This design was run with modified .lib files in place of the original ASAP7 PDK's. Gate delays, capacitances and power were changed (see the excerpt below), so these are not the results of the original ASAP7. The PDK's .lef, .gds and wire RC files are unchanged.

File: config.mk
export PLATFORM = asap7
export DESIGN_NAME = sio_bus_ctrl_flat
export DESIGN_NICKNAME = d
export VERILOG_FILES = /design/src/rtl/sio_pkg.sv /design/src/rtl/sio_bus_ctrl_if.sv /design/src/rtl/sync_fifo.sv /design/src/rtl/sio_bus_ctrl.sv /design/src/flat_wrapper.sv
export SDC_FILE = /design/constraint.sdc
export NUM_CORES = 1
export LEC_CHECK = 0
export ABC_AREA = 0
export BUFFER_PORTS_ARGS = -buffer_cell BUFx4_ASAP7_75t_R
export CAP_MARGIN = 20
export CORE_ASPECT_RATIO = 0.7
export CORE_UTILIZATION = 40
export CORNER = TC
export CTS_CLUSTER_SIZE = 30
export DETAILED_ROUTE_END_ITERATION = 7
export HOLD_SLACK_MARGIN = 12.0
export PLACE_DENSITY = 0.65
export SETUP_SLACK_MARGIN = 40.0
export SLEW_MARGIN = 10
export SYNTH_ARGS = -nofsm -noshare
export SYNTH_HDL_FRONTEND = slang
export SYNTH_HIERARCHICAL = 1
export SYNTH_MINIMUM_KEEP_SIZE = 0
export SYNTH_SLANG_ARGS = --single-unit
export TC_NLDM_LIB_FILES = /design/modified/asap7sc7p5t_AO_RVT_TT_nldm_211120.lib /design/modified/asap7sc7p5t_INVBUF_RVT_TT_nldm_220122.lib /design/modified/asap7sc7p5t_OA_RVT_TT_nldm_211120.lib /design/modified/asap7sc7p5t_SIMPLE_RVT_TT_nldm_211120.lib /design/modified/asap7sc7p5t_SEQ_RVT_TT_nldm_220123.lib
File: constraint.sdc
# times in ps, capacitances in fF
create_clock -name clk -period 1040 [get_ports clk]
set_clock_uncertainty 15 [all_clocks]
set_input_delay 104 -clock clk [delete_from_list [all_inputs] [get_ports clk]]
set_output_delay 104 -clock clk [all_outputs]
set_load 5 [all_outputs]
File: src/rtl/sio_pkg.sv
// Shared definitions for the serial I/O bus controller: FSM state encoding,
// status register bit positions and command/data select levels.
// No ports; imported by the controller top.
package sio_pkg;

  typedef enum logic [2:0] {
    IDLE,
    STAT_RD,
    STAT_CAP,
    DATA_RD,
    DATA_CAP,
    DATA_WR
  } state_e;

  localparam int   STAT_TX_READY_BIT = 0;
  localparam int   STAT_RX_READY_BIT = 1;

  localparam logic CD_CMD  = 1'b1;
  localparam logic CD_DATA = 1'b0;

endpackage

File: src/rtl/sio_bus_ctrl_if.sv
// Serial port strobe bus: ce/rd/wr/cd strobes, write data and read data.
// Latency: none, wires only. Backpressure: none, the port is polled via status.
// master = controller (drives strobes/wdata), slave = port (drives rdata).
interface sio_bus_ctrl_if;

  logic       sio_ce;
  logic       sio_rd;
  logic       sio_wr;
  logic       sio_cd;
  logic [7:0] sio_wdata;
  logic [7:0] sio_rdata;

  modport master (
    output sio_ce, sio_rd, sio_wr, sio_cd, sio_wdata,
    input  sio_rdata
  );

  modport slave (
    input  sio_ce, sio_rd, sio_wr, sio_cd, sio_wdata,
    output sio_rdata
  );

endinterface

File: src/rtl/sync_fifo.sv
// Synchronous first-word-fall-through FIFO, 2**AW entries of W bits.
// Latency: pushed word visible on dout_o the cycle after the push.
// Backpressure: push ignored when full, pop ignored when empty; both may act together.
// Ports: clk/rst, push_i/din_i, pop_i, dout_o (0 while empty), full_o, empty_o, level_o.
module sync_fifo #(
  parameter int AW = 4,
  parameter int W  = 8
) (
  input  logic          clk,
  input  logic          rst,
  input  logic          push_i,
  input  logic [W-1:0]  din_i,
  input  logic          pop_i,
  output logic [W-1:0]  dout_o,
  output logic          full_o,
  output logic          empty_o,
  output logic [AW:0]   level_o
);

  localparam int DEPTH = 1 << AW;

  logic [W-1:0]  mem_q [DEPTH];
  logic [AW-1:0] wr_ptr_q, rd_ptr_q;
  logic [AW:0]   level_q;
  logic          do_push, do_pop;

  assign full_o  = (level_q == (AW+1)'(DEPTH));
  assign empty_o = (level_q == '0);
  assign level_o = level_q;

  assign do_push = push_i && !full_o;
  assign do_pop  = pop_i && !empty_o;

  // Head is forced to zero while empty so the output is defined after reset.
  assign dout_o = empty_o ? '0 : mem_q[rd_ptr_q];

  always_ff @(posedge clk) begin
    if (rst) begin
      wr_ptr_q <= '0;
      rd_ptr_q <= '0;
      level_q  <= '0;
    end else begin
      if (do_push) wr_ptr_q <= wr_ptr_q + 1'b1;
      if (do_pop)  rd_ptr_q <= rd_ptr_q + 1'b1;
      case ({do_push, do_pop})
        2'b10:   level_q <= level_q + 1'b1;
        2'b01:   level_q <= level_q - 1'b1;
        default: level_q <= level_q;
      endcase
    end
  end

  // Storage carries no reset; contents are only observable through the pointers.
  always_ff @(posedge clk) begin
    if (do_push) mem_q[wr_ptr_q] <= din_i;
  end

endmodule

File: src/rtl/sio_bus_ctrl.sv
// Autonomous serial port bus master: polls port status, moves RX bytes into a FIFO, feeds TX FIFO bytes out.
// Latency: idle poll 3 cycles; port byte to RX FIFO <= 5 cycles; tx_push to port write 4 cycles best case.
// Backpressure: RX full leaves the byte in the port; tx_push ignored when tx_full, rx_pop ignored when rx_empty.
// Ports: clk/rst; host TX side tx_data/tx_push/tx_full/tx_level; host RX side rx_data/rx_pop/rx_empty;
//        err/err_clr sticky error flags; sio = port strobe bus (master side).
// Build option SIO_CTRL_ERR_EN: enables the sticky push-when-full / pop-when-empty flags, else err = 0.
module sio_bus_ctrl
  import sio_pkg::*;
#(
  parameter int FIFO_AW = 4
) (
  input  logic               clk,
  input  logic               rst,
  input  logic [7:0]         tx_data,
  input  logic               tx_push,
  output logic               tx_full,
  output logic [FIFO_AW:0]   tx_level,
  output logic [7:0]         rx_data,
  input  logic               rx_pop,
  output logic               rx_empty,
  output logic [1:0]         err,
  input  logic               err_clr,
  sio_bus_ctrl_if.master     sio
);

  state_e       state_q, state_d;

  logic         ce, rd, wr, cd;
  logic [7:0]   wdata;
  logic         tx_pop_int, rx_push_int;
  logic [7:0]   tx_head;
  logic         tx_empty, rx_full;
  logic [FIFO_AW:0] rx_level_unused;

  sync_fifo #(.AW(FIFO_AW), .W(8)) u_tx_fifo (
    .clk     (clk),
    .rst     (rst),
    .push_i  (tx_push),
    .din_i   (tx_data),
    .pop_i   (tx_pop_int),
    .dout_o  (tx_head),
    .full_o  (tx_full),
    .empty_o (tx_empty),
    .level_o (tx_level)
  );

  sync_fifo #(.AW(FIFO_AW), .W(8)) u_rx_fifo (
    .clk     (clk),
    .rst     (rst),
    .push_i  (rx_push_int),
    .din_i   (sio.sio_rdata),
    .pop_i   (rx_pop),
    .dout_o  (rx_data),
    .full_o  (rx_full),
    .empty_o (rx_empty),
    .level_o (rx_level_unused)
  );

  always_ff @(posedge clk) begin
    if (rst) state_q <= IDLE;
    else     state_q <= state_d;
  end

  always_comb begin
    state_d     = state_q;
    ce          = 1'b0;
    rd          = 1'b0;
    wr          = 1'b0;
    cd          = 1'b0;
    wdata       = 8'h00;
    tx_pop_int  = 1'b0;
    rx_push_int = 1'b0;
    unique case (state_q)
      IDLE: state_d = STAT_RD;
      STAT_RD: begin
        ce      = 1'b1;
        rd      = 1'b1;
        cd      = CD_CMD;
        state_d = STAT_CAP;
      end
      STAT_CAP: begin
        // The status byte is on sio_rdata this cycle; RX service wins over TX.
        if (sio.sio_rdata[STAT_RX_READY_BIT] && !rx_full)
          state_d = DATA_RD;
        else if (sio.sio_rdata[STAT_TX_READY_BIT] && !tx_empty)
          state_d = DATA_WR;
        else
          state_d = IDLE;
      end
      DATA_RD: begin
        ce      = 1'b1;
        rd      = 1'b1;
        cd      = CD_DATA;
        state_d = DATA_CAP;
      end
      DATA_CAP: begin
        rx_push_int = 1'b1;
        state_d     = IDLE;
      end
      DATA_WR: begin
        ce         = 1'b1;
        wr         = 1'b1;
        cd         = CD_DATA;
        wdata      = tx_head;
        tx_pop_int = 1'b1;
        state_d    = IDLE;
      end
      default: state_d = IDLE;
    endcase
  end

  assign sio.sio_ce    = ce;
  assign sio.sio_rd    = rd;
  assign sio.sio_wr    = wr;
  assign sio.sio_cd    = cd;
  assign sio.sio_wdata = wdata;

`ifdef SIO_CTRL_ERR_EN
  logic [1:0] err_q, err_d;

  // Clear first, then set, so a set event in the clearing cycle survives.
  always_comb begin
    err_d = err_clr ? 2'b00 : err_q;
    if (tx_push && tx_full)  err_d[0] = 1'b1;
    if (rx_pop  && rx_empty) err_d[1] = 1'b1;
  end

  always_ff @(posedge clk) begin
    if (rst) err_q <= 2'b00;
    else     err_q <= err_d;
  end

  assign err = err_q;
`else
  logic unused_err_clr;
  assign unused_err_clr = err_clr;
  assign err            = 2'b00;
`endif

endmodule

File: src/flat_wrapper.sv
// flat-port wrapper written by rule: the top's interface ports become plain ports
module sio_bus_ctrl_flat import sio_pkg::*;
#(
  parameter int FIFO_AW = 4
)
  (clk, rst, tx_data, tx_push, tx_full, tx_level, rx_data, rx_pop, rx_empty, err, err_clr, sio_sio_ce, sio_sio_rd, sio_sio_wr, sio_sio_cd, sio_sio_wdata, sio_sio_rdata);
  sio_bus_ctrl_if sio_i ();
  input  logic clk;
  input  logic rst;
  input  logic [7:0] tx_data;
  input  logic tx_push;
  output logic tx_full;
  output logic [FIFO_AW:0] tx_level;
  output logic [7:0] rx_data;
  input  logic rx_pop;
  output logic rx_empty;
  output logic [1:0] err;
  input  logic err_clr;
  output wire logic [$bits(sio_i.sio_ce)-1:0] sio_sio_ce;
  output wire logic [$bits(sio_i.sio_rd)-1:0] sio_sio_rd;
  output wire logic [$bits(sio_i.sio_wr)-1:0] sio_sio_wr;
  output wire logic [$bits(sio_i.sio_cd)-1:0] sio_sio_cd;
  output wire logic [$bits(sio_i.sio_wdata)-1:0] sio_sio_wdata;
  input wire logic [$bits(sio_i.sio_rdata)-1:0] sio_sio_rdata;
  assign sio_sio_ce = sio_i.sio_ce;
  assign sio_sio_rd = sio_i.sio_rd;
  assign sio_sio_wr = sio_i.sio_wr;
  assign sio_sio_cd = sio_i.sio_cd;
  assign sio_sio_wdata = sio_i.sio_wdata;
  assign sio_i.sio_rdata = sio_sio_rdata;
  sio_bus_ctrl #(.FIFO_AW(FIFO_AW)) u_core (.clk(clk), .rst(rst), .tx_data(tx_data), .tx_push(tx_push), .tx_full(tx_full), .tx_level(tx_level), .rx_data(rx_data), .rx_pop(rx_pop), .rx_empty(rx_empty), .err(err), .err_clr(err_clr), .sio(sio_i));
endmodule
File: asap7_excerpts/config.mk
# Excerpt of asap7/config.mk
# A value set with ?= is a default, which the design's own settings replace.
export DONT_USE_CELLS          = *x1p*_ASAP7* *xp*_ASAP7*
export DONT_USE_CELLS          += SDF* ICG*
export MIN_ROUTING_LAYER       ?= M2
export MIN_CLK_ROUTING_LAYER   ?= M4
export MAX_ROUTING_LAYER       ?= M7
File: asap7_excerpts/tech.lef
# Excerpt of asap7/lef/asap7_tech_1x_201209.lef
LAYER M1
  TYPE ROUTING ;
  DIRECTION VERTICAL ;
  PITCH 0.036 ;
  WIDTH 0.018 ;
END M1
LAYER M2
  TYPE ROUTING ;
  DIRECTION HORIZONTAL ;
  WIDTH 0.018 ;
  PITCH 0.045 0.036 ;
END M2
LAYER M3
  TYPE ROUTING ;
  DIRECTION VERTICAL ;
  PITCH 0.036 ;
  WIDTH 0.018 ;
END M3
LAYER M4
  TYPE ROUTING ;
  DIRECTION HORIZONTAL ;
  PITCH 0.048 ;
  WIDTH 0.024 ;
END M4
LAYER M5
  TYPE ROUTING ;
  DIRECTION VERTICAL ;
  PITCH 0.048 ;
  WIDTH 0.024 ;
END M5
LAYER M6
  TYPE ROUTING ;
  DIRECTION HORIZONTAL ;
  PITCH 0.064 ;
  WIDTH 0.032 ;
END M6
LAYER M7
  TYPE ROUTING ;
  DIRECTION VERTICAL ;
  PITCH 0.064 ;
  WIDTH 0.032 ;
  TYPE ROUTING ;
  DIRECTION VERTICAL ;
END M7
# Excerpt of asap7/lef/asap7sc7p5t_28_R_1x_220121a.lef
SITE asap7sc7p5t
  CLASS CORE ;
  SIZE 0.054 BY 0.270 ;
END asap7sc7p5t
File: asap7_excerpts/setRC.tcl
# Excerpt of asap7/setRC.tcl
# Resistance in kohm and capacitance in fF, per um of wire. Final timing uses extracted values instead.
set_layer_rc -layer M2 -resistance 4.62311E-02 -capacitance 1.84542E-01
set_layer_rc -layer M3 -resistance 3.63251E-02 -capacitance 1.53955E-01
set_layer_rc -layer M4 -resistance 2.03083E-02 -capacitance 1.89434E-01
set_layer_rc -layer M5 -resistance 1.93005E-02 -capacitance 1.71593E-01
set_layer_rc -layer M6 -resistance 1.18619E-02 -capacitance 1.76146E-01
set_layer_rc -layer M7 -resistance 1.25311E-02 -capacitance 1.47030E-01
set_wire_rc -signal -resistance 3.23151E-02 -capacitance 1.73323E-01
set_wire_rc -clock -resistance 5.13971E-02 -capacitance 1.44549E-01
File: asap7_excerpts/modified/cells.lib
/* modified .lib: these are not the original PDK's values */
/* An excerpt, not the whole library; the values are the modified ones that the flow read. It holds,
   for a selection of cell families, the type with the most instances after synthesis (run 1). It
   also covers part of the worst setup path after synthesis (run 1). Some of that path's arcs have
   their delay table, with only the index points near the path's slews and loads. Of an arc's
   conditions, only those that set its delay on the path are kept. The other tables are samples, cut
   to their first index points. All files have the units and conditions of the first. Everything
   else is left out. */
/* /design/modified/asap7sc7p5t_AO_RVT_TT_nldm_211120.lib (modified) */
library (asap7sc7p5t_AO_RVT_TT_nldm_211120) {
  delay_model : table_lookup;
  capacitive_load_unit (1,ff);
  leakage_power_unit : "1pW";
  time_unit : "1ps";
  voltage_unit : "1V";
  input_threshold_pct_fall : 50;
  input_threshold_pct_rise : 50;
  nom_voltage : 0.7;
  output_threshold_pct_fall : 50;
  output_threshold_pct_rise : 50;
  slew_lower_threshold_pct_fall : 10;
  slew_lower_threshold_pct_rise : 10;
  slew_upper_threshold_pct_fall : 90;
  slew_upper_threshold_pct_rise : 90;
  lu_table_template (delay_template_7x7_x1) {
    variable_1 : input_net_transition;
    variable_2 : total_output_net_capacitance;
  }
  power_lut_template (power_template_7x7_x1) {
    variable_1 : input_transition_time;
    variable_2 : total_output_net_capacitance;
  }
  cell (AO21x1_ASAP7_75t_R) {
    area : 0.08748;
    leakage_power () {
      value : 65.5198;
    }
    pin (Y) {
      direction : output;
      function : "(A1 * A2) + (B)";
      timing () {
        related_pin : "A1";
        timing_sense : positive_unate;
        timing_type : combinational;
        cell_rise (delay_template_7x7_x1) {
          index_1 ("5, 10, 20");
          index_2 ("0.72, 1.44");
          values ( \
            "14.4725, 17.3131", \
            "15.4342, 18.2734", \
            "17.2006, 20.0428" \
          );
        }
      }
      internal_power () {
        related_pin : "B";
        when : "(!A1 * !A2)";
        rise_power (power_template_7x7_x1) {
          index_1 ("5, 10, 20");
          index_2 ("0.72, 1.44, 2.88");
          values ( \
            "0.0929862, 0.0967159, 0.0997694", \
            "0.089159, 0.092678, 0.0958438", \
            "0.0854091, 0.0883749, 0.0923698" \
          );
        }
      }
    }
    pin (A1) {
      direction : input;
      capacitance : 0.422579;
    }
    pin (A2) {
      direction : input;
      capacitance : 0.433215;
    }
    pin (B) {
      direction : input;
      capacitance : 0.43376;
    }
  }
}
/* /design/modified/asap7sc7p5t_INVBUF_RVT_TT_nldm_220122.lib (modified) */
library (asap7sc7p5t_INVBUF_RVT_TT_nldm_211120) {
  lu_table_template (delay_template_7x7_x1) {
    variable_1 : input_net_transition;
    variable_2 : total_output_net_capacitance;
  }
  power_lut_template (power_template_7x7_x1) {
    variable_1 : input_transition_time;
    variable_2 : total_output_net_capacitance;
  }
  cell (BUFx2_ASAP7_75t_R) {
    area : 0.0729;
    leakage_power () {
      value : 96.8625;
    }
    pin (Y) {
      direction : output;
      function : "A";
      timing () {
        related_pin : "A";
        timing_sense : positive_unate;
        timing_type : combinational;
        cell_rise (delay_template_7x7_x1) {
          index_1 ("10, 20");
          index_2 ("1.44, 2.88");
          values ( \
            "16.2869, 19.112", \
            "19.0986, 21.9429" \
          );
        }
      }
      internal_power () {
        related_pin : "A";
        rise_power (power_template_7x7_x1) {
          index_1 ("5, 10, 20");
          index_2 ("1.44, 2.88, 5.76");
          values ( \
            "0.170317, 0.178462, 0.185817", \
            "0.166745, 0.174214, 0.182543", \
            "0.15931, 0.164077, 0.169425" \
          );
        }
      }
    }
    pin (A) {
      direction : input;
      capacitance : 0.470166;
    }
  }
  cell (INVx1_ASAP7_75t_R) {
    area : 0.04374;
    leakage_power () {
      value : 28.1373;
    }
    pin (Y) {
      direction : output;
      function : "!A";
      timing () {
        related_pin : "A";
        timing_sense : negative_unate;
        timing_type : combinational;
        cell_fall (delay_template_7x7_x1) {
          index_1 ("5, 10, 20, 40, 80");
          index_2 ("0.72, 1.44, 2.88, 5.76");
          values ( \
            "4.32373, 6.04528, 9.41623, 16.1451", \
            "5.55337, 7.31491, 10.6825, 17.3874", \
            "7.27639, 9.6295, 13.2492, 19.9418", \
            "9.55368, 12.8323, 17.6999, 25.2353", \
            "12.4974, 17.0769, 23.9016, 33.9426" \
          );
        }
      }
    }
    pin (A) {
      direction : input;
      capacitance : 0.595131;
    }
  }
}
/* /design/modified/asap7sc7p5t_OA_RVT_TT_nldm_211120.lib (modified) */
library (asap7sc7p5t_OA_RVT_TT_nldm_211120) {
  lu_table_template (delay_template_7x7_x1) {
    variable_1 : input_net_transition;
    variable_2 : total_output_net_capacitance;
  }
  cell (OA211x2_ASAP7_75t_R) {
    area : 0.11664;
    leakage_power () {
      value : 148.939;
    }
    pin (Y) {
      direction : output;
      function : "(A1 * B * C) + (A2 * B * C)";
    }
    pin (A1) {
      direction : input;
      capacitance : 0.414878;
    }
    pin (A2) {
      direction : input;
      capacitance : 0.439372;
    }
    pin (B) {
      direction : input;
      capacitance : 0.33474;
    }
    pin (C) {
      direction : input;
      capacitance : 0.343786;
    }
  }
  cell (OA21x2_ASAP7_75t_R) {
    area : 0.10206;
    pin (Y) {
      direction : output;
      function : "(A1 * B) + (A2 * B)";
      timing () {
        related_pin : "A1";
        timing_sense : positive_unate;
        timing_type : combinational;
        cell_fall (delay_template_7x7_x1) {
          index_1 ("5, 10, 20");
          index_2 ("1.44, 2.88");
          values ( \
            "25.7678, 29.5332", \
            "27.1261, 30.8811", \
            "29.8516, 33.6021" \
          );
        }
      }
    }
    pin (A1) {
      direction : input;
      capacitance : 0.471481;
    }
    pin (A2) {
      direction : input;
      capacitance : 0.497157;
    }
    pin (B) {
      direction : input;
      capacitance : 0.486756;
    }
  }
}
/* /design/modified/asap7sc7p5t_SIMPLE_RVT_TT_nldm_211120.lib (modified) */
library (asap7sc7p5t_SIMPLE_RVT_TT_nldm_211120) {
  lu_table_template (delay_template_7x7_x1) {
    variable_1 : input_net_transition;
    variable_2 : total_output_net_capacitance;
  }
  cell (AND2x2_ASAP7_75t_R) {
    area : 0.08748;
    pin (Y) {
      direction : output;
      function : "(A * B)";
      timing () {
        related_pin : "B";
        timing_sense : positive_unate;
        timing_type : combinational;
        cell_fall (delay_template_7x7_x1) {
          index_1 ("10, 20");
          index_2 ("1.44, 2.88");
          values ( \
            "21.7328, 25", \
            "25.5911, 28.8371" \
          );
        }
      }
    }
    pin (A) {
      direction : input;
      capacitance : 0.328662;
    }
    pin (B) {
      direction : input;
      capacitance : 0.357899;
    }
  }
  cell (AND3x1_ASAP7_75t_R) {
    area : 0.08748;
    leakage_power () {
      value : 81.6156;
    }
    pin (Y) {
      direction : output;
      function : "(A * B * C)";
    }
    pin (A) {
      direction : input;
      capacitance : 0.401033;
    }
    pin (B) {
      direction : input;
      capacitance : 0.37605;
    }
    pin (C) {
      direction : input;
      capacitance : 0.375557;
    }
  }
  cell (FAx1_ASAP7_75t_R) {
    area : 0.20412;
    leakage_power () {
      value : 212.189;
    }
    pin (CON) {
      direction : output;
      function : "(!A * !B) + (!A * !CI) + (!B * !CI)";
      timing () {
        related_pin : "CI";
        timing_sense : negative_unate;
        timing_type : combinational;
        when : "(!A * B)";
        cell_rise (delay_template_7x7_x1) {
          index_1 ("10, 20, 40");
          index_2 ("0.72, 1.44");
          values ( \
            "20.4737, 26.3952", \
            "23.5521, 29.5625", \
            "30.0724, 36.2956" \
          );
        }
      }
    }
    pin (SN) {
      direction : output;
      function : "(A * B * !CI) + (A * !B * CI) + (!A * B * CI) + (!A * !B * !CI)";
    }
    pin (A) {
      direction : input;
      capacitance : 1.6808;
    }
    pin (B) {
      direction : input;
      capacitance : 1.83697;
    }
    pin (CI) {
      direction : input;
      capacitance : 1.3749;
    }
  }
  cell (NAND2x1_ASAP7_75t_R) {
    area : 0.08748;
    leakage_power () {
      value : 55.6537;
    }
    pin (Y) {
      direction : output;
      function : "(!A) + (!B)";
    }
    pin (A) {
      direction : input;
      capacitance : 0.950576;
    }
    pin (B) {
      direction : input;
      capacitance : 0.950718;
    }
  }
  cell (NAND3x1_ASAP7_75t_R) {
    area : 0.16038;
    pin (Y) {
      direction : output;
      function : "(!A) + (!B) + (!C)";
      timing () {
        related_pin : "C";
        timing_sense : negative_unate;
        timing_type : combinational;
        cell_rise (delay_template_7x7_x1) {
          index_1 ("10, 20");
          index_2 ("0.72, 1.44");
          values ( \
            "12.3089, 14.6927", \
            "15.1544, 17.4322" \
          );
        }
      }
    }
    pin (A) {
      direction : input;
      capacitance : 1.24184;
    }
    pin (B) {
      direction : input;
      capacitance : 1.20992;
    }
    pin (C) {
      direction : input;
      capacitance : 1.15968;
    }
  }
  cell (NOR2x1_ASAP7_75t_R) {
    area : 0.08748;
    leakage_power () {
      value : 76.3184;
    }
    pin (Y) {
      direction : output;
      function : "(!A * !B)";
      timing () {
        related_pin : "A";
        timing_sense : negative_unate;
        timing_type : combinational;
        cell_rise (delay_template_7x7_x1) {
          index_1 ("5, 10, 20");
          index_2 ("0.72, 1.44, 2.88");
          values ( \
            "8.64141, 11.2537, 16.3999", \
            "10.0414, 12.6743, 17.8473", \
            "12.2642, 15.1939, 20.3946" \
          );
        }
      }
    }
    pin (A) {
      direction : input;
      capacitance : 0.89121;
    }
    pin (B) {
      direction : input;
      capacitance : 0.90529;
    }
  }
  cell (OR3x1_ASAP7_75t_R) {
    area : 0.08748;
    leakage_power () {
      value : 106.689;
    }
    pin (Y) {
      direction : output;
      function : "(A) + (B) + (C)";
      timing () {
        related_pin : "C";
        timing_sense : positive_unate;
        timing_type : combinational;
        cell_fall (delay_template_7x7_x1) {
          index_1 ("5, 10");
          index_2 ("1.44, 2.88, 5.76");
          values ( \
            "20.4982, 24.3602, 31.0505", \
            "21.236, 25.1037, 31.7743" \
          );
        }
      }
    }
    pin (A) {
      direction : input;
      capacitance : 0.485037;
    }
    pin (B) {
      direction : input;
      capacitance : 0.453511;
    }
    pin (C) {
      direction : input;
      capacitance : 0.453745;
    }
  }
  cell (TIELOx1_ASAP7_75t_R) {
    area : 0.04374;
    leakage_power () {
      value : 1.02647;
    }
    pin (L) {
      direction : output;
      function : "0";
    }
  }
  cell (XNOR2x2_ASAP7_75t_R) {
    area : 0.16038;
    leakage_power () {
      value : 125.365;
    }
    pin (Y) {
      direction : output;
      function : "(A * B) + (!A * !B)";
      timing () {
        related_pin : "A";
        timing_sense : positive_unate;
        timing_type : combinational;
        when : "B";
        cell_rise (delay_template_7x7_x1) {
          index_1 ("5, 10");
          index_2 ("1.44, 2.88, 5.76");
          values ( \
            "20.78, 24.287, 30.3094", \
            "21.8756, 25.3821, 31.4058" \
          );
        }
      }
    }
    pin (A) {
      direction : input;
      capacitance : 0.739218;
    }
    pin (B) {
      direction : input;
      capacitance : 0.714664;
    }
  }
}
/* /design/modified/asap7sc7p5t_SEQ_RVT_TT_nldm_220123.lib (modified) */
library (asap7sc7p5t_SEQ_RVT_TT_nldm_220123) {
  lu_table_template (delay_template_7x7) {
    variable_1 : input_net_transition;
    variable_2 : total_output_net_capacitance;
  }
  power_lut_template (passive_power_template_7x1) {
    variable_1 : input_transition_time;
  }
  cell (DFFHQNx1_ASAP7_75t_R) {
    area : 0.2916;
    leakage_power () {
      value : 165.411;
    }
    pin (QN) {
      direction : output;
      function : "IQN";
      timing () {
        related_pin : "CLK";
        timing_sense : non_unate;
        timing_type : rising_edge;
        cell_rise (delay_template_7x7) {
          index_1 ("5, 10, 20");
          index_2 ("0.72, 1.44, 2.88");
          values ( \
            "35.1642, 38.8189, 44.7712", \
            "36.4585, 40.1173, 46.0709", \
            "38.9022, 42.562, 48.5149" \
          );
        }
      }
    }
    pin (CLK) {
      direction : input;
      capacitance : 0.356052;
      internal_power () {
        when : "(!D * !QN)";
        fall_power (passive_power_template_7x1) {
          index_1 ("5, 10, 20");
          values ( \
            "0.401686, 0.399284, 0.395154" \
          );
        }
      }
    }
    pin (D) {
      direction : input;
      capacitance : 0.419117;
    }
    ff (IQN,IQNN) {
      clocked_on : "CLK";
      next_state : "!D";
    }
  }
}
# results with the modified .lib
# Word level (Yosys, flattened, before mapping)
# Memory sizes are Yosys's and may differ from the RTL's. A register that Yosys moved wholly into a read port is not among the register bits.
# Cells that the tools add are included.
# classes
n_mux	21
addsub	8
n_reduce_logical	17
eq_ne	11
# op_table
op	n
2-to-1 mux 8 bit	3
case mux 5 bit (2 select lines)	2
adder 4 x 1 -> 4 bit, second input constant	4
2-to-1 mux 4 bit	4
case mux 3 bit (4 select lines)	1
adder 5 x 1 -> 5 bit, second input constant	2
== test 5 bit, second input constant	2
zero test 5 bit	2
subtractor 5 x 1 -> 5 bit, second input constant	2
2-to-1 mux 1 bit	9
== test 3 x 2 -> 1 bit, second input constant	2
== test 3 bit, second input constant	2
logical AND 1 bit	6
2-to-1 mux 3 bit	2
== test 2 x 1 -> 1 bit, second input constant	2
== test 2 bit, second input constant	2
zero test 1 bit	4
nonzero test 2 bit	2
== test 3 x 1 -> 1 bit, second input constant	1
zero test 3 bit	1
OR reduction 3 bit	1
OR reduction 2 bit	1
# totals
out_inout_bits	29
ram_bits	256
mem_count	2
regBits	29
# memory_table
memory	depth	word_bits	read_ports	rd_clocked_by_memory_dff	wr	line_no	rtl
u_core.u_rx_fifo.mem_q	16	8	1	1	1	sync_fifo.sv:22	logic [W-1:0] mem_q [DEPTH];
u_core.u_tx_fifo.mem_q	16	8	1	1	1	sync_fifo.sv:22	

# Logic depth before layout (Yosys ltp)
# Gate-level depths: netlist (run 1).
# depth
depth_word	6
depth_mapped	15
ltp_nobuf	13

# Hierarchy
# The synthesis (run 1) kept the hierarchy.
# by_module_without_submodules
module	cells_per_inst	area_each_um2	instances	seq_area_each_um2
sync_fifo	947	109.787	2	42.282
sio_bus_ctrl	38	4.287	1	0.875

# Worst setup path after synthesis (run 1)
# OpenSTA, ideal clock, no wires.
# synth_path
path_type	input -> register
start	input port tx_push
end	register u_core.u_tx_fifo.level_q[3] (netlist: u_core/u_tx_fifo/level_o[3])
cell_stages	12
required_time_ps	1015.8
path_slack_ps	681.0
arrival_time_ps	334.9
setup_ps	9.2
cell_sequence	INVx1 > OA21x2 > AND2x2 > FAx1 > INVx1 > FAx1 > INVx1 > AND3x1 > OR3x1 > NAND3x1 > AND3x1 > BUFx2
# synth_between
elab_chain_cells	3
word_cells_on_any_way	5
classes_between	eq/ne (2); mux (1); reduce/logical (2)
# synth_rtl
item	line_no	rtl
from (decl)	flat_wrapper.sv:11	input logic tx_push;
logical AND 1 bit *	sync_fifo.sv:31	assign do_push = push_i && !full_o;
== test 2 x 1 -> 1 bit or == test 2 bit (tied branches)	sync_fifo.sv:45	case ({do_push, do_pop})
case mux 5 bit (2 select lines) or nonzero test 2 bit (tied branches)	-	
to (signal assigned)	sync_fifo.sv:46	2'b10: level_q <= level_q + 1'b1;
to (signal assigned)	sync_fifo.sv:47	2'b01: level_q <= level_q - 1'b1;
to (signal assigned)	sync_fifo.sv:48	default: level_q <= level_q;
to (decl)	sync_fifo.sv:24	logic [AW:0] level_q;
# Every way passes the cells marked *; elsewhere a longest branch is shown, timed or not.
# A chain may end at the register's enable or synchronous reset.

# The excerpt's cells in the synthesized netlist (run 1)
# synth_cell_usage
cell_type	n	total_area_um2
BUFx2	351	25.588
AO21x1	302	26.419
DFFHQNx1	293	85.439
NOR2x1	257	22.482
INVx1	164	7.173
NAND2x1	130	11.372
OA211x2	118	13.764
AND3x1	72	6.299
OR3x1	58	5.074
AND2x2	28	2.449
OA21x2	20	2.041
XNOR2x2	8	1.283
FAx1	4	0.816
NAND3x1	2	0.321
TIELOx1	1	0.044
types not in the excerpt (15)	124	13.297
all cells	1932	223.861

# Worst setup path after synthesis (run 1), arc by arc
# OpenSTA, ideal clock, no wires.
# synth_launch
path_type	input -> register
port_arrival_ps	104.0
# synth_arcs
cell_type	arc	edges	input_slew_ps	load_cap_fF	arc_delay_ps	out_arrival_ps
INVx1	A to Y	rise to fall	0.0	3.10	8.7	112.7
OA21x2	A1 to Y	fall to fall	16.0	1.15	28.0	140.7
AND2x2	B to Y	fall to fall	11.2	2.75	25.2	165.8
FAx1	CI to CON	fall to rise	15.0	0.97	24.1	189.9
INVx1	A to Y	rise to fall	42.4	2.15	15.5	205.5
FAx1	B to CON	fall to rise	17.3	1.35	30.0	235.5
INVx1	A to Y	rise to fall	47.5	0.73	10.2	245.7
AND3x1	C to Y	fall to fall	11.3	0.45	17.3	263.0
OR3x1	C to Y	fall to fall	7.0	1.54	21.1	284.0
NAND3x1	C to Y	fall to rise	11.4	0.38	11.6	295.6
AND3x1	C to Y	rise to rise	12.6	0.47	24.6	320.2
BUFx2	A to Y	rise to rise	11.3	0.42	14.7	334.9
# synth_path_end
arrival_time_ps	334.9
required_time_ps	1015.8
path_slack_ps	681.0

# results with the modified .lib
==> results.md, run 1 <==
* Final design utilization at 0.376
* Total gr overflow at 0
* Leak Pwr at 147 nW
* # diodes at 0
* Tightest Pin Transition at 220 ps
* Depth of the most critical reg-to-reg path at 12
* Die Ht at around 22 um
* Ys Warns at 35
* HP Class: reg2reg
* RSZ-0062 raised after global routing: false
* Number of CTS-inserted buffers at 17
* First-pass GRT wire length at between 6 and 7 mm
* Status: completed
* Tcrit/Tclk final at 0.566
* PwrDens at approximately 3600 nW/um^2
* Final #Nets at between 1500 and 2000
* Post-cts sizing count at 0
* Largest net degree at the start of global routing at 73
* Largest area contributor in the netlist: DFFHQNx1
* Adder-Cell Fraction of Synth Area at 0.00365
* Post-synth cell types at 30
* Relative slew slack at 0.311
* M2 usage at 0.192
* CTS root buffer: BUFx8
* M3 Track Usage GR at 0.127
* Setup TNS at 0 ps
* Syn Area/Cell at between 0.1 and 0.15 um^2
* Post-DRT Antenna Nets at 0
* Power Total at between 0.7 and 0.8 mW
* Final GP Congestion at ~0.54
* Worst setup path class: reg2out
* Die area at 660 um^2
* Cells after Synth at slightly below 2000
* Worst-skew pair later-pin latency at ~70 ps
* CP Data Required Time at 921 ps
* Core ar. at 557 um^2
* Most frequent cell on the critical path: AO21x1
* CTS tree: built
* Simple-gate portion of the synthesized area at 0.230
* Buffer and inverter count on the worst path at 2
* Clock-pin slew on the worst setup and hold paths at ~15 ps
* # DRC at 0
* Share of the synthesized area in the top cell type at 0.382
* Max H-tree Level at 1
* Max Freq at 1700 MHz
* Hold buffers post-CTS at 0
* PortBufs at between 40 and 50
* Slowest stage delay, CP at about 100 ps
* Max Cap Violations at 0
* Pre-CTS setup slack at around 520 ps
* CP Capture Point: sio_sio_wdata[6]
* Wire per inst at 2.22 um
* Initial Util at 0.402
* Critical-path top delay cell: DFFHQNx1
* Largest family of logic cells by synthesized area: simple AND/OR/NAND/NOR gates
* Grt M4 use at 0.0142
* Critical path peak fanout at 33
* Drt total wl at 3.95 mm
* Peak VDD IR at approximately 1.2 mV
* Via-per-instance ratio at between 7 and 8
* DIE WIDTH at between 30 and 40 um
* R2R Setup Slk at between 600 and 700 ps
* Fraction of layout cells with a size suffix above 1 at 0.174
* Post-synthesis sequential area ratio at 0.382
* Number of cells on the critical path at 7
* Num Clock Sinks at 293
* DR vias at approximately 13000
* Setup crit start kind: register
* Standard-cell rows at 73
* Crit path time final at roughly 600 ps
* Compound-Gate Fraction of Synth Area at 0.201
* Reg2reg end: u_core/u_tx_fifo/level_o[3]
* Slew Viols, Final at 0
* Xor/xnor cell area share of the yosys netlist at 0.00716
* Longest Clk Path Bufs at 3
* Ports at 50
* Layout fillers at roughly 2600
* #FFs+latches synth at between 200 and 300
* Tot GR Track Use at 0.0703
* Worst hold slack at between 20 and 25 ps
* WP data arrival at ~470 ps
* Ys async rst share at 0
* Post-Syn Area at between 200 and 250 um^2
* Worst r2r src: u_core/state_q[0]
* Area Growth Syn to Fin at -6.40%
* GR peak layer: M2
* WHS Path Cells at 1
* Crit. End Element: primary output
* Fin. Hold Viols at 0
* Post-CTS setup buffer count at 0
* DP HPWL at approximately 2.5 mm
* # setup viols final at 0
* Vias in the first global route at 11701
* Worst setup margin at around 450 ps
* Largest cells by area after synthesis: DFFHQNx1 38%, AO21x1 12%, BUFx2 11%
* Cell Chain, Critical Path: INVx1, OA211x2, AO21x1, OA21x2, AO21x1, AND2x4, BUFx4
* Initial DRC Count at about 350
* Synth Flop Type: DFFHQNx1
* TritonRoute pass-1 iters at 4
* Delay-heaviest family, CP: compound AO/OA/AOI/OAI gates
==> through the flow <==
step | std cells | cell area (um^2)
finish | 1777 | 210
global route | 1777 | 210
CTS | 1777 | 210
detailed placement | 1748 | 202
global placement | 1748 | 202
floorplan | 1933 | 224
==> worst min-delay path by stage <==
stage | to | from | slack [ps]
final | u_core/u_tx_fifo/mem_q[14][7] | u_core/u_tx_fifo/mem_q[14][7] | 25
after global placement | u_core/u_rx_fifo/mem_q[14][4] | u_core/u_rx_fifo/mem_q[14][4] | 25
after detailed placement | u_core/u_tx_fifo/mem_q[14][7] | u_core/u_tx_fifo/mem_q[14][7] | 25
after CTS | u_core/u_tx_fifo/mem_q[14][7] | u_core/u_tx_fifo/mem_q[14][7] | 25
after floorplan | u_core/u_rx_fifo/mem_q[14][0] | u_core/u_rx_fifo/mem_q[14][0] | 24
after global routing | u_core/u_tx_fifo/mem_q[14][4] | u_core/u_tx_fifo/mem_q[14][4] | 26
==> placed cells by master (no fill, tap or decap), types with 2 or more instances in the layout <==
master / n
AOI211x1: 4
AO22x2: 2
INVx1: 164
DFFHQNx1: 291
AOI21x1: 6
AO21x1: 302
NOR2x1: 257
NAND2x1: 130
BUFx16f: 14
AND4x1: 13
FAx1: 4
TIELOx1: 2
NAND3x1: 2
AND5x1: 4
AND3x1: 72
OAI21x1: 8
INVx3: 4
BUFx4: 46
XNOR2x2: 8
AND2x2: 28
OR3x1: 58
AND2x4: 8
BUFx24: 2
OA211x2: 118
BUFx8: 5
OA21x2: 20
BUFx3: 3
BUFx10: 2
OR2x2: 6
XOR2x2: 2
INVx2: 4
==> state kept, by name (all words and copies together) (netlist names), named ones only <==
register                   flops
u_core/u_rx_fifo/wr_ptr_q      4
u_core/u_tx_fifo/mem_q       128
u_core/u_tx_fifo/wr_ptr_q      4
u_core/u_tx_fifo/level_o       5
u_core/u_rx_fifo/rd_ptr_q      4
u_core/u_rx_fifo/level_o       5
u_core/u_tx_fifo/rd_ptr_q      4
u_core/state_q                 3
u_core/u_rx_fifo/mem_q       128
==> layer usage <==
metal  wire (um)  part of all wire  vias up
M2          1870              0.47     7135
M1             -                 -     5270
M7             0                 0        -
M3          1690              0.43      588
M5            84             0.021        0
M6             0                 0        0
M4           306             0.078       74
==> where the power goes <==
part | internal [mW] | total (mW) | switching, mW
logic | 0.111 | 0.208 | 0.0974
registers | 0.276 | 0.305 | 0.0294
clock network | 0.136 | 0.236 | 0.0999
total | 0.522 | 0.749 | 0.227
==> Yosys cell counts, types with 4 or more instances <==
cell,count
AND3x1,72
OA211x2,118
DFFHQNx1,293
AOI21x1,6
FAx1,4
BUFx2,351
AOI211x1,4
BUFx6f,5
INVx1,164
OA21x2,20
AND2x2,28
NAND2x1,130
NOR2x1,257
XNOR2x2,8
OR2x2,6
OR3x1,58
OAI21x1,8
AND4x1,13
AO21x1,302
BUFx3,57
INVx2,4
AND5x1,4
AND2x4,8
==> worst register-to-register path, stage delays in order, from the launching register on <==
cell and delay (ps):
DFFHQNx1 44, INVx2 12, AND3x1 69, OA21x2 45, AND2x2 29, FAx1 24, INVx1 16, FAx1 27
INVx1 12, AND3x1 26, OR3x1 14, AO21x1 16, AND3x1 24
==> kinds of logic after synthesis <==
logic type               Yosys count
buffers and inverters            585
other                              1
AO/OA/AOI/OAI                    461
AND/OR/NAND/NOR                  578
adder cells (fa/ha/maj)            4
XOR/XNOR                          10
flip-flops                       293
==> cell type report <==
cell class,instances,area [um^2],share of cell area
Multi-Input combinational cell,1053,98.9,0.472
Sequential cell,293,85.5,0.408
Inverter,168,7.41,0.0353
Clock buffer,23,6.65,0.0317
Tap cell,183,5.34,0.0255
Timing Repair Buffer,49,4.96,0.0237
Clock inverter,6,0.700,0.00334
Tie cell,2,0.0875,0.000418
No activity file was read; power rests on OpenSTA's default activity.
==> inputs of run 2 (changes only) <==
--- a/config.mk
+++ b/config.mk
@@ -5,7 +5,7 @@
 export SDC_FILE = /design/constraint.sdc
 export NUM_CORES = 1
 export LEC_CHECK = 0
-export ABC_AREA = 0
+export ABC_AREA = 1
 export BUFFER_PORTS_ARGS = -buffer_cell BUFx4_ASAP7_75t_R
 export CAP_MARGIN = 20
 export CORE_ASPECT_RATIO = 0.7
@@ -14,7 +14,7 @@
 export CTS_CLUSTER_SIZE = 30
 export DETAILED_ROUTE_END_ITERATION = 7
 export HOLD_SLACK_MARGIN = 12.0
-export PLACE_DENSITY = 0.65
+export PLACE_DENSITY = 0.67
 export SETUP_SLACK_MARGIN = 40.0
 export SLEW_MARGIN = 10
 export SYNTH_ARGS = -nofsm -noshare
==> constraint.sdc (replaced) <==
# times in ps, capacitances in fF
create_clock -name clk -period 515 [get_ports clk]
set_clock_uncertainty 15 [all_clocks]
set_input_delay 51.5 -clock clk [delete_from_list [all_inputs] [get_ports clk]]
set_output_delay 51.5 -clock clk [all_outputs]
set_load 5 [all_outputs]
# results with the modified .lib
==> results.md, run 2 <==
* Reg2reg end: u_core/u_rx_fifo/level_o[3]
* Fin. Hold Viols at 0 (unchanged)
* Initial Util at 0.405 (+0.00278)
* Hold-critical path endpoint: u_core/u_tx_fifo/mem_q[14][3]
* WP data arrival at 387 ps (-83 ps)
* Ys Warns at 35 (unchanged)
* Post-synthesis sequential area ratio at 0.347 (-0.0342)
* PwrDens at 6390 nW/um^2 (+79%)
* Final #Nets at 2176 (+35%)
* Crit. End Element: primary output
* Standard-cell rows at 76 (+4.1%)
* FF+latch area at 85.5 um^2 (about the same)
* Total gr overflow at 0 (unchanged)
* Post-CTS setup buffer count at 0 (unchanged)
* Tcrit/Tclk final at 0.880
* Most numerous cell in the Yosys netlist: NAND2x1
* Share of the synthesized area in the top cell type at 0.347 (-0.0342)
* Max Freq at 2210 MHz
* #FFs+latches synth at 293 (unchanged)
* DP HPWL at 3.29 mm (+30%)
* HP Class: in2reg
* # DRC at 0 (unchanged)
* Cells after Synth at 2194 (+14%)
* Worst setup path class: reg2out
* Via-per-instance ratio at 6.67 (-9.3%)
* Drt total wl at 4.88 mm (+24%)
* Peak VDD IR at 3.84 mV (+210%)
* Max H-tree Level at 1 (unchanged)
* Num Clock Sinks at 293 (unchanged)
* Core ar. at 607 um^2 (+9.1%)
* Depth of the most critical reg-to-reg path at 13 (+1)
* Worst r2r src: u_core/state_q[0]
* Largest net degree at the start of global routing at 72 (-1.4%)
* CTS root buffer: BUFx8
* Commonest non-fill, non-tap cells in the layout: 844 x NAND2x1, 291 x DFFHQNx1, 286 x INVx1
* CTS tree: built
* First-pass GRT wire length at 7.59 mm (+25%)
* R2R Setup Slk at 162 ps (-497 ps)
* Post-synth cell types at 30 (unchanged)
* Number of CTS-inserted buffers at 18 (+1)
* Largest registers: u_core/u_rx_fifo/mem_q: 128 flops, u_core/u_tx_fifo/mem_q: 128 flops
* Final GP Congestion at 0.566 (+4.7%)
* CP Data Required Time at 449 ps (-473 ps)
* Status: completed
* Leak Pwr at 160 nW (+8.8%)
* Post-DRT Antenna Nets at 0 (unchanged)
* Tot GR Track Use at 0.0815 (+0.0112)
* Tightest Pin Transition at 211 ps (-9.19 ps)
* Longest Clk Path Bufs at 3 (unchanged)
* Fraction of layout cells with a size suffix above 1 at 0.0883 (-0.0855)
* Setup crit start kind: register
* Worst-skew pair later-pin latency at 73 ps (+3 ps)
* # setup viols final at 0 (unchanged)
* DIE WIDTH at 31.6 um (+4.5%)
* Die Ht at 22.7 um (+4.4%)
* Cells after DPL at 2301 (+32%)
* Hold buffers post-CTS at 20 (+20)
* Hold Path Origin: tx_data[3]
* Slew Viols, Final at 0 (unchanged)
* Cell Chain, Critical Path: BUFx3, INVx1, AO21x1, NOR2x1, OR3x1, NAND3x1, AOI21x1, AND2x4, BUFx4
* Max Cap Violations at 0 (unchanged)
* Syn Area/Cell at 0.112 um^2 (-3.3%)
* Synth top cells by count: 844 x NAND2x1, 293 x DFFHQNx1, 288 x INVx1
* WHS Path Cells at 4 (+3)
* Synth Flop Type: DFFHQNx1
* PortBufs at 46 (unchanged)
* Largest cells by area after synthesis: DFFHQNx1 35%, NAND2x1 30%, NOR2x1 6.9%
* DR vias at 15702 (+20%)
* Ys async rst share at 0 (unchanged)
* Ports at 50 (unchanged)
* Crit path time final at approximately 450 ps
* # diodes at 0 (unchanged)
* Relative slew slack at 0.340 (+0.0287)
* Critical path peak fanout at 37 (+12%)
* RSZ-0062 raised after global routing: false
* Setup TNS at 0 ps (unchanged)
* Critical-path top delay cell: INVx1
* Finished Layout Cells at 2354 (+32%)
* Largest area contributor in the netlist: DFFHQNx1
* Area Growth Syn to Fin at 3.13%
* Slowest stage delay, CP at 88 ps (-16 ps)
* Post-cts sizing count at 0 (unchanged)
* Wire per inst at 2.07 um (-6.6%)
* Commonest non-fill, non-tap cell in the layout: NAND2x1
* Layout fillers at 3007 (+16%)
* Die area at 719 um^2 (+9.0%)
* TritonRoute pass-1 iters at 4 (unchanged)
* Clock-pin slew on the worst setup and hold paths at 13 ps (about the same)
* Post-Syn Area at 246 um^2 (+9.8%)
* Vias in the first global route at 14545 (+24%)
* Area occupied by multi-input gates at 133 um^2 (+34%)
* Initial DRC Count at 242 (-30%)
## run 2: cell count changes after synthesis, sizes merged, moves of 59 or more
cell   previous run  this run
AOI21             6        86
AND3             72        10
BUF             417       138
OA211           118         0
NAND2           130       846
OR3              58       133
INV             168       323
AO21            302        78
NOR2            257       198
## run 2: final cells by class
class                      count  area share
tie                            2    0.000345
sequential                   293       0.337
inverter                     323      0.0582
timing repair buffer          74      0.0282
clock buffer                  25      0.0267
tap                          191      0.0220
multi-input combinational   1439       0.525
clock inverter                 7     0.00310
## run 2: power breakdown
part	total [mW]	switching [mW]	internal [mW]
Combinational	0.542	0.323	0.218
Sequential	0.590	0.0459	0.544
Clock	0.487	0.212	0.275
## run 2: cell families (layout without fill, tap and decap cells)
family / Yosys count / after routing / synth area share
adders and majority gates: 4 / 4 / 0.00332
AOI/OAI and AO/OA: 178 / 178 / 0.0754
DFF: 293 / 293 / 0.347
buffers and inverters: 461 / 429 / 0.111
xor gates and xnor gates: 6 / 6 / 0.00391
other: 1 / 2 / 0.000178
and+or+nand+nor: 1251 / 1251 / 0.458
## run 2: per-stage QoR
stage               utilization  setup slack, ps  hold slack (ps)  instance area (um^2)  power (mW)
finish                    0.418             61.8             18.4                   254        1.62
global route              0.418             41.9             15.3                   254        1.67
CTS                       0.417             63.0             14.5                   253        1.63
detailed placement        0.402              141             27.6                   244        1.14
global placement          0.402              140             26.4                   244        1.14
floorplan                     -              194             24.8                   246        1.05
## run 2: worst max-delay path by stage
stage	cells past startpoint	slack [ps]	to
after floorplan	14	194	u_core/u_rx_fifo/level_o[3]
after global placement	9	140	sio_sio_wdata[4]
after detailed placement	9	141	sio_sio_wdata[4]
after CTS	9	63	sio_sio_wdata[4]
after global routing	9	42	sio_sio_wdata[4]
final	9	62	sio_sio_wdata[4]
## run 2: layer usage
layer / up-vias / wire (um) / GRT usage
M2: 8538 / 2300 / 0.222
M3: 707 / 2110 / 0.150
M6: 0 / 0 / 0
M4: 66 / 392 / 0.0155
M5: 0 / 76 / 0.00941
M7: - / 0 / 0
M1: 6391 / - / -
## run 2: worst max-delay path: cells and delay by family, from the launching register on
| kind | cells | cell delay [ps] |
|---|---|---|
| buf+inv | 3 | 145 |
| compound gates | 2 | 45 |
| simple gates | 4 | 73 |
| flops | 1 | 35 |
==> inputs of run 3 (changes only) <==
--- a/config.mk
+++ b/config.mk
@@ -6,15 +6,15 @@
 export NUM_CORES = 1
 export LEC_CHECK = 0
 export ABC_AREA = 1
-export BUFFER_PORTS_ARGS = -buffer_cell BUFx4_ASAP7_75t_R
+export BUFFER_PORTS_ARGS = -buffer_cell BUFx2_ASAP7_75t_R
 export CAP_MARGIN = 20
 export CORE_ASPECT_RATIO = 0.7
-export CORE_UTILIZATION = 40
+export CORE_UTILIZATION = 36
 export CORNER = TC
 export CTS_CLUSTER_SIZE = 30
 export DETAILED_ROUTE_END_ITERATION = 7
 export HOLD_SLACK_MARGIN = 12.0
-export PLACE_DENSITY = 0.67
+export PLACE_DENSITY = 0.62
 export SETUP_SLACK_MARGIN = 40.0
 export SLEW_MARGIN = 10
 export SYNTH_ARGS = -nofsm -noshare
# results with the modified .lib
==> results.md, run 3 (synthesis results as in run 2) <==
* Tightest Pin Transition at 208 ps (-2.75 ps)
* Crit path time final at 443 ps (-9.91 ps)
* Leak Pwr at 158 nW (-1.4%)
* Num Clock Sinks at 293 (unchanged)
* Vias in the first global route at 14511 (-0.23%)
* Buffer and inverter count on the worst path at 3 (unchanged)
* Tcrit/Tclk final at 0.861 (-0.0193)
* Largest net degree at the start of global routing at 72 (unchanged)
* First-pass GRT wire length at 7.62 mm (+0.49%)
* Final GP Congestion at 0.566 (-0.16%)
* RSZ-0062 raised after global routing: false
* # diodes at 0 (unchanged)
* Layout fillers at 3302 (+9.8%)
* Initial Util at 0.365 (-0.0396)
* Critical-path top delay cell: INVx1
* Max Freq at 2260 MHz (+2.2%)
* Initial DRC Count at 285 (+18%)
* Die area at 793 um^2 (+10%)
* PwrDens at 6440 nW/um^2 (+0.92%)
* Die Ht at 23.9 um (+4.9%)
* Fin. Hold Viols at 0 (unchanged)
* Total gr overflow at 0 (unchanged)
* Peak VDD IR at 3.75 mV (-2.4%)
* DIE WIDTH at 33.2 um (+5.1%)
* Core ar. at 673 um^2 (+11%)
* TritonRoute pass-1 iters at 4 (unchanged)
* Crit. End Element: primary output
* CP Data Required Time at 449 ps (about the same)
* Tot GR Track Use at 0.0744 (-0.00708)
* # setup viols final at 0 (unchanged)
* Area Growth Syn to Fin at 2.74%
* Post-DRT Antenna Nets at 0 (unchanged)
* Setup TNS at 0 ps (unchanged)
* Standard-cell rows at 80 (+5.3%)
* CTS tree: built
* PortBufs at 46 (unchanged)
* Cell Chain, Critical Path: BUFx3, INVx1, AO21x1, NOR2x1, OR3x1, NAND3x1, AOI21x1, AND2x4, BUFx2
* Fraction of layout cells with a size suffix above 1 at 0.0870 (-0.00127)
* Worst hold slack at 16.3 ps (-2.15 ps)
* Relative slew slack at 0.349 (+0.00859)
* Slew Viols, Final at 0 (unchanged)
* Commonest non-fill, non-tap cell in the layout: NAND2x1
* Clock-pin slew on the worst setup and hold paths at 13 ps (about the same)
* Worst setup path class: reg2out
* Commonest non-fill, non-tap cells in the layout: 844 x NAND2x1, 291 x DFFHQNx1, 286 x INVx1
* Drt total wl at 4.98 mm (+2.0%)
* Delay-heaviest family, CP: buffers and inverters
* CTS root buffer: BUFx8
* Largest registers: u_core/u_rx_fifo/mem_q: 128 flops, u_core/u_tx_fifo/mem_q: 128 flops
* Final #Nets at 2174 (-0.092%)
* Worst-skew pair later-pin latency at 74 ps (about the same)
* Max H-tree Level at 1 (unchanged)
* Wire per inst at 2.11 um (+1.7%)
* Status: completed
* DP HPWL at 3.37 mm (+2.6%)
* Setup crit start kind: register
* Placed cell areas at 243 um^2 (-0.42%)
* Via-per-instance ratio at 6.58 (-1.3%)
* Post-cts sizing count at 0 (unchanged)
* Max Cap Violations at 0 (unchanged)
* Final Instance Area at 253 um^2 (-0.38%)
* WP data arrival at 377 ps (-10 ps)
* # DRC at 0 (unchanged)
* Slowest stage delay, CP at 88 ps (about the same)
* Number of CTS-inserted buffers at 18 (unchanged)
* Longest Clk Path Bufs at 3 (unchanged)
* HP Class: in2reg
* Ports at 50 (unchanged)
* Critical path peak fanout at 37 (unchanged)
* DR vias at 15542 (-1.0%)
[run 3: cell types whose count changed in the layout (fill, tap and decap cells not counted), moves of 3 or more]
cell   previous run  this run
BUFx2            20        68
BUFx4            46         0
INVx3             8         4
BUFx3             6         3
BUFx8             7         4
[run 3: layout make-up]
| class | count | area [um^2] | area share |
|---|---|---|---|
| Multi-Input combinational cell | 1439 | 133 | 0.527 |
| Timing Repair Buffer | 72 | 5.51 | 0.0218 |
| Clock inverter | 5 | 0.787 | 0.00312 |
| Sequential cell | 293 | 85.5 | 0.338 |
| Tap cell | 201 | 5.86 | 0.0232 |
| Inverter | 323 | 14.8 | 0.0584 |
| Tie cell | 2 | 0.0875 | 0.000346 |
| Clock buffer | 26 | 7.14 | 0.0283 |
[run 3: timing repair]
action	in CTS	in global routing
setup buffers	0	0
hold endpoints to repair	130	1
hold buffers	19	1
[run 3: final timing paths]
check | start | to | slack [ps] | depth (start not counted)
max | register | sio_sio_wdata[2] | 72 | 9
min | rx_pop | register | 16 | 5
max reg2reg | u_core/state_q[0] | u_core/u_rx_fifo/level_o[3] | 156 | 13
min reg2reg | u_core/u_rx_fifo/rd_ptr_q[2] | register | 24 | 1
[run 3: through the flow]
stage | setup slack, ps | power (mW) | instances | util
6_report | 71.7 | 1.63 | 2361 | 0.375
5_1_grt | 49.7 | 1.69 | 2361 | 0.375
3_5_place_dp | 147 | 1.13 | 2310 | 0.361
4_1_cts | 65.8 | 1.64 | 2360 | 0.375
2_1_floorplan | 194 | 1.05 | 2195 | -
3_3_place_gp | 148 | 1.12 | 2310 | 0.361
[run 3: power breakdown]
part | switching (mW) | total, mW | internal [mW]
Clock | 0.217 | 0.512 | 0.295
Sequential | 0.0369 | 0.581 | 0.544
Combinational | 0.332 | 0.535 | 0.203
[run 3: worst reg2reg max path: stages (launching register included)]
cell,delay [ps]
DFFHQNx1,60
NAND2x1,17
NOR2x1,12
INVx1,9
AOI21x1,32
NOR2x1,41
FAx1,44
INVx1,19
FAx1,25
XNOR2x2,40
OR2x2,16
NAND2x1,7
INVx1,7
AOI21x1,9
[run 3: routing by layer]
layer  vias up  routed length (um)  GRT usage
M7           -                   0          0
M2        8492                2400      0.203
M6           0                   0          0
M5           0                  85    0.00905
M4          69                 326     0.0131
M3         595                2170      0.137
M1        6386                   -          -
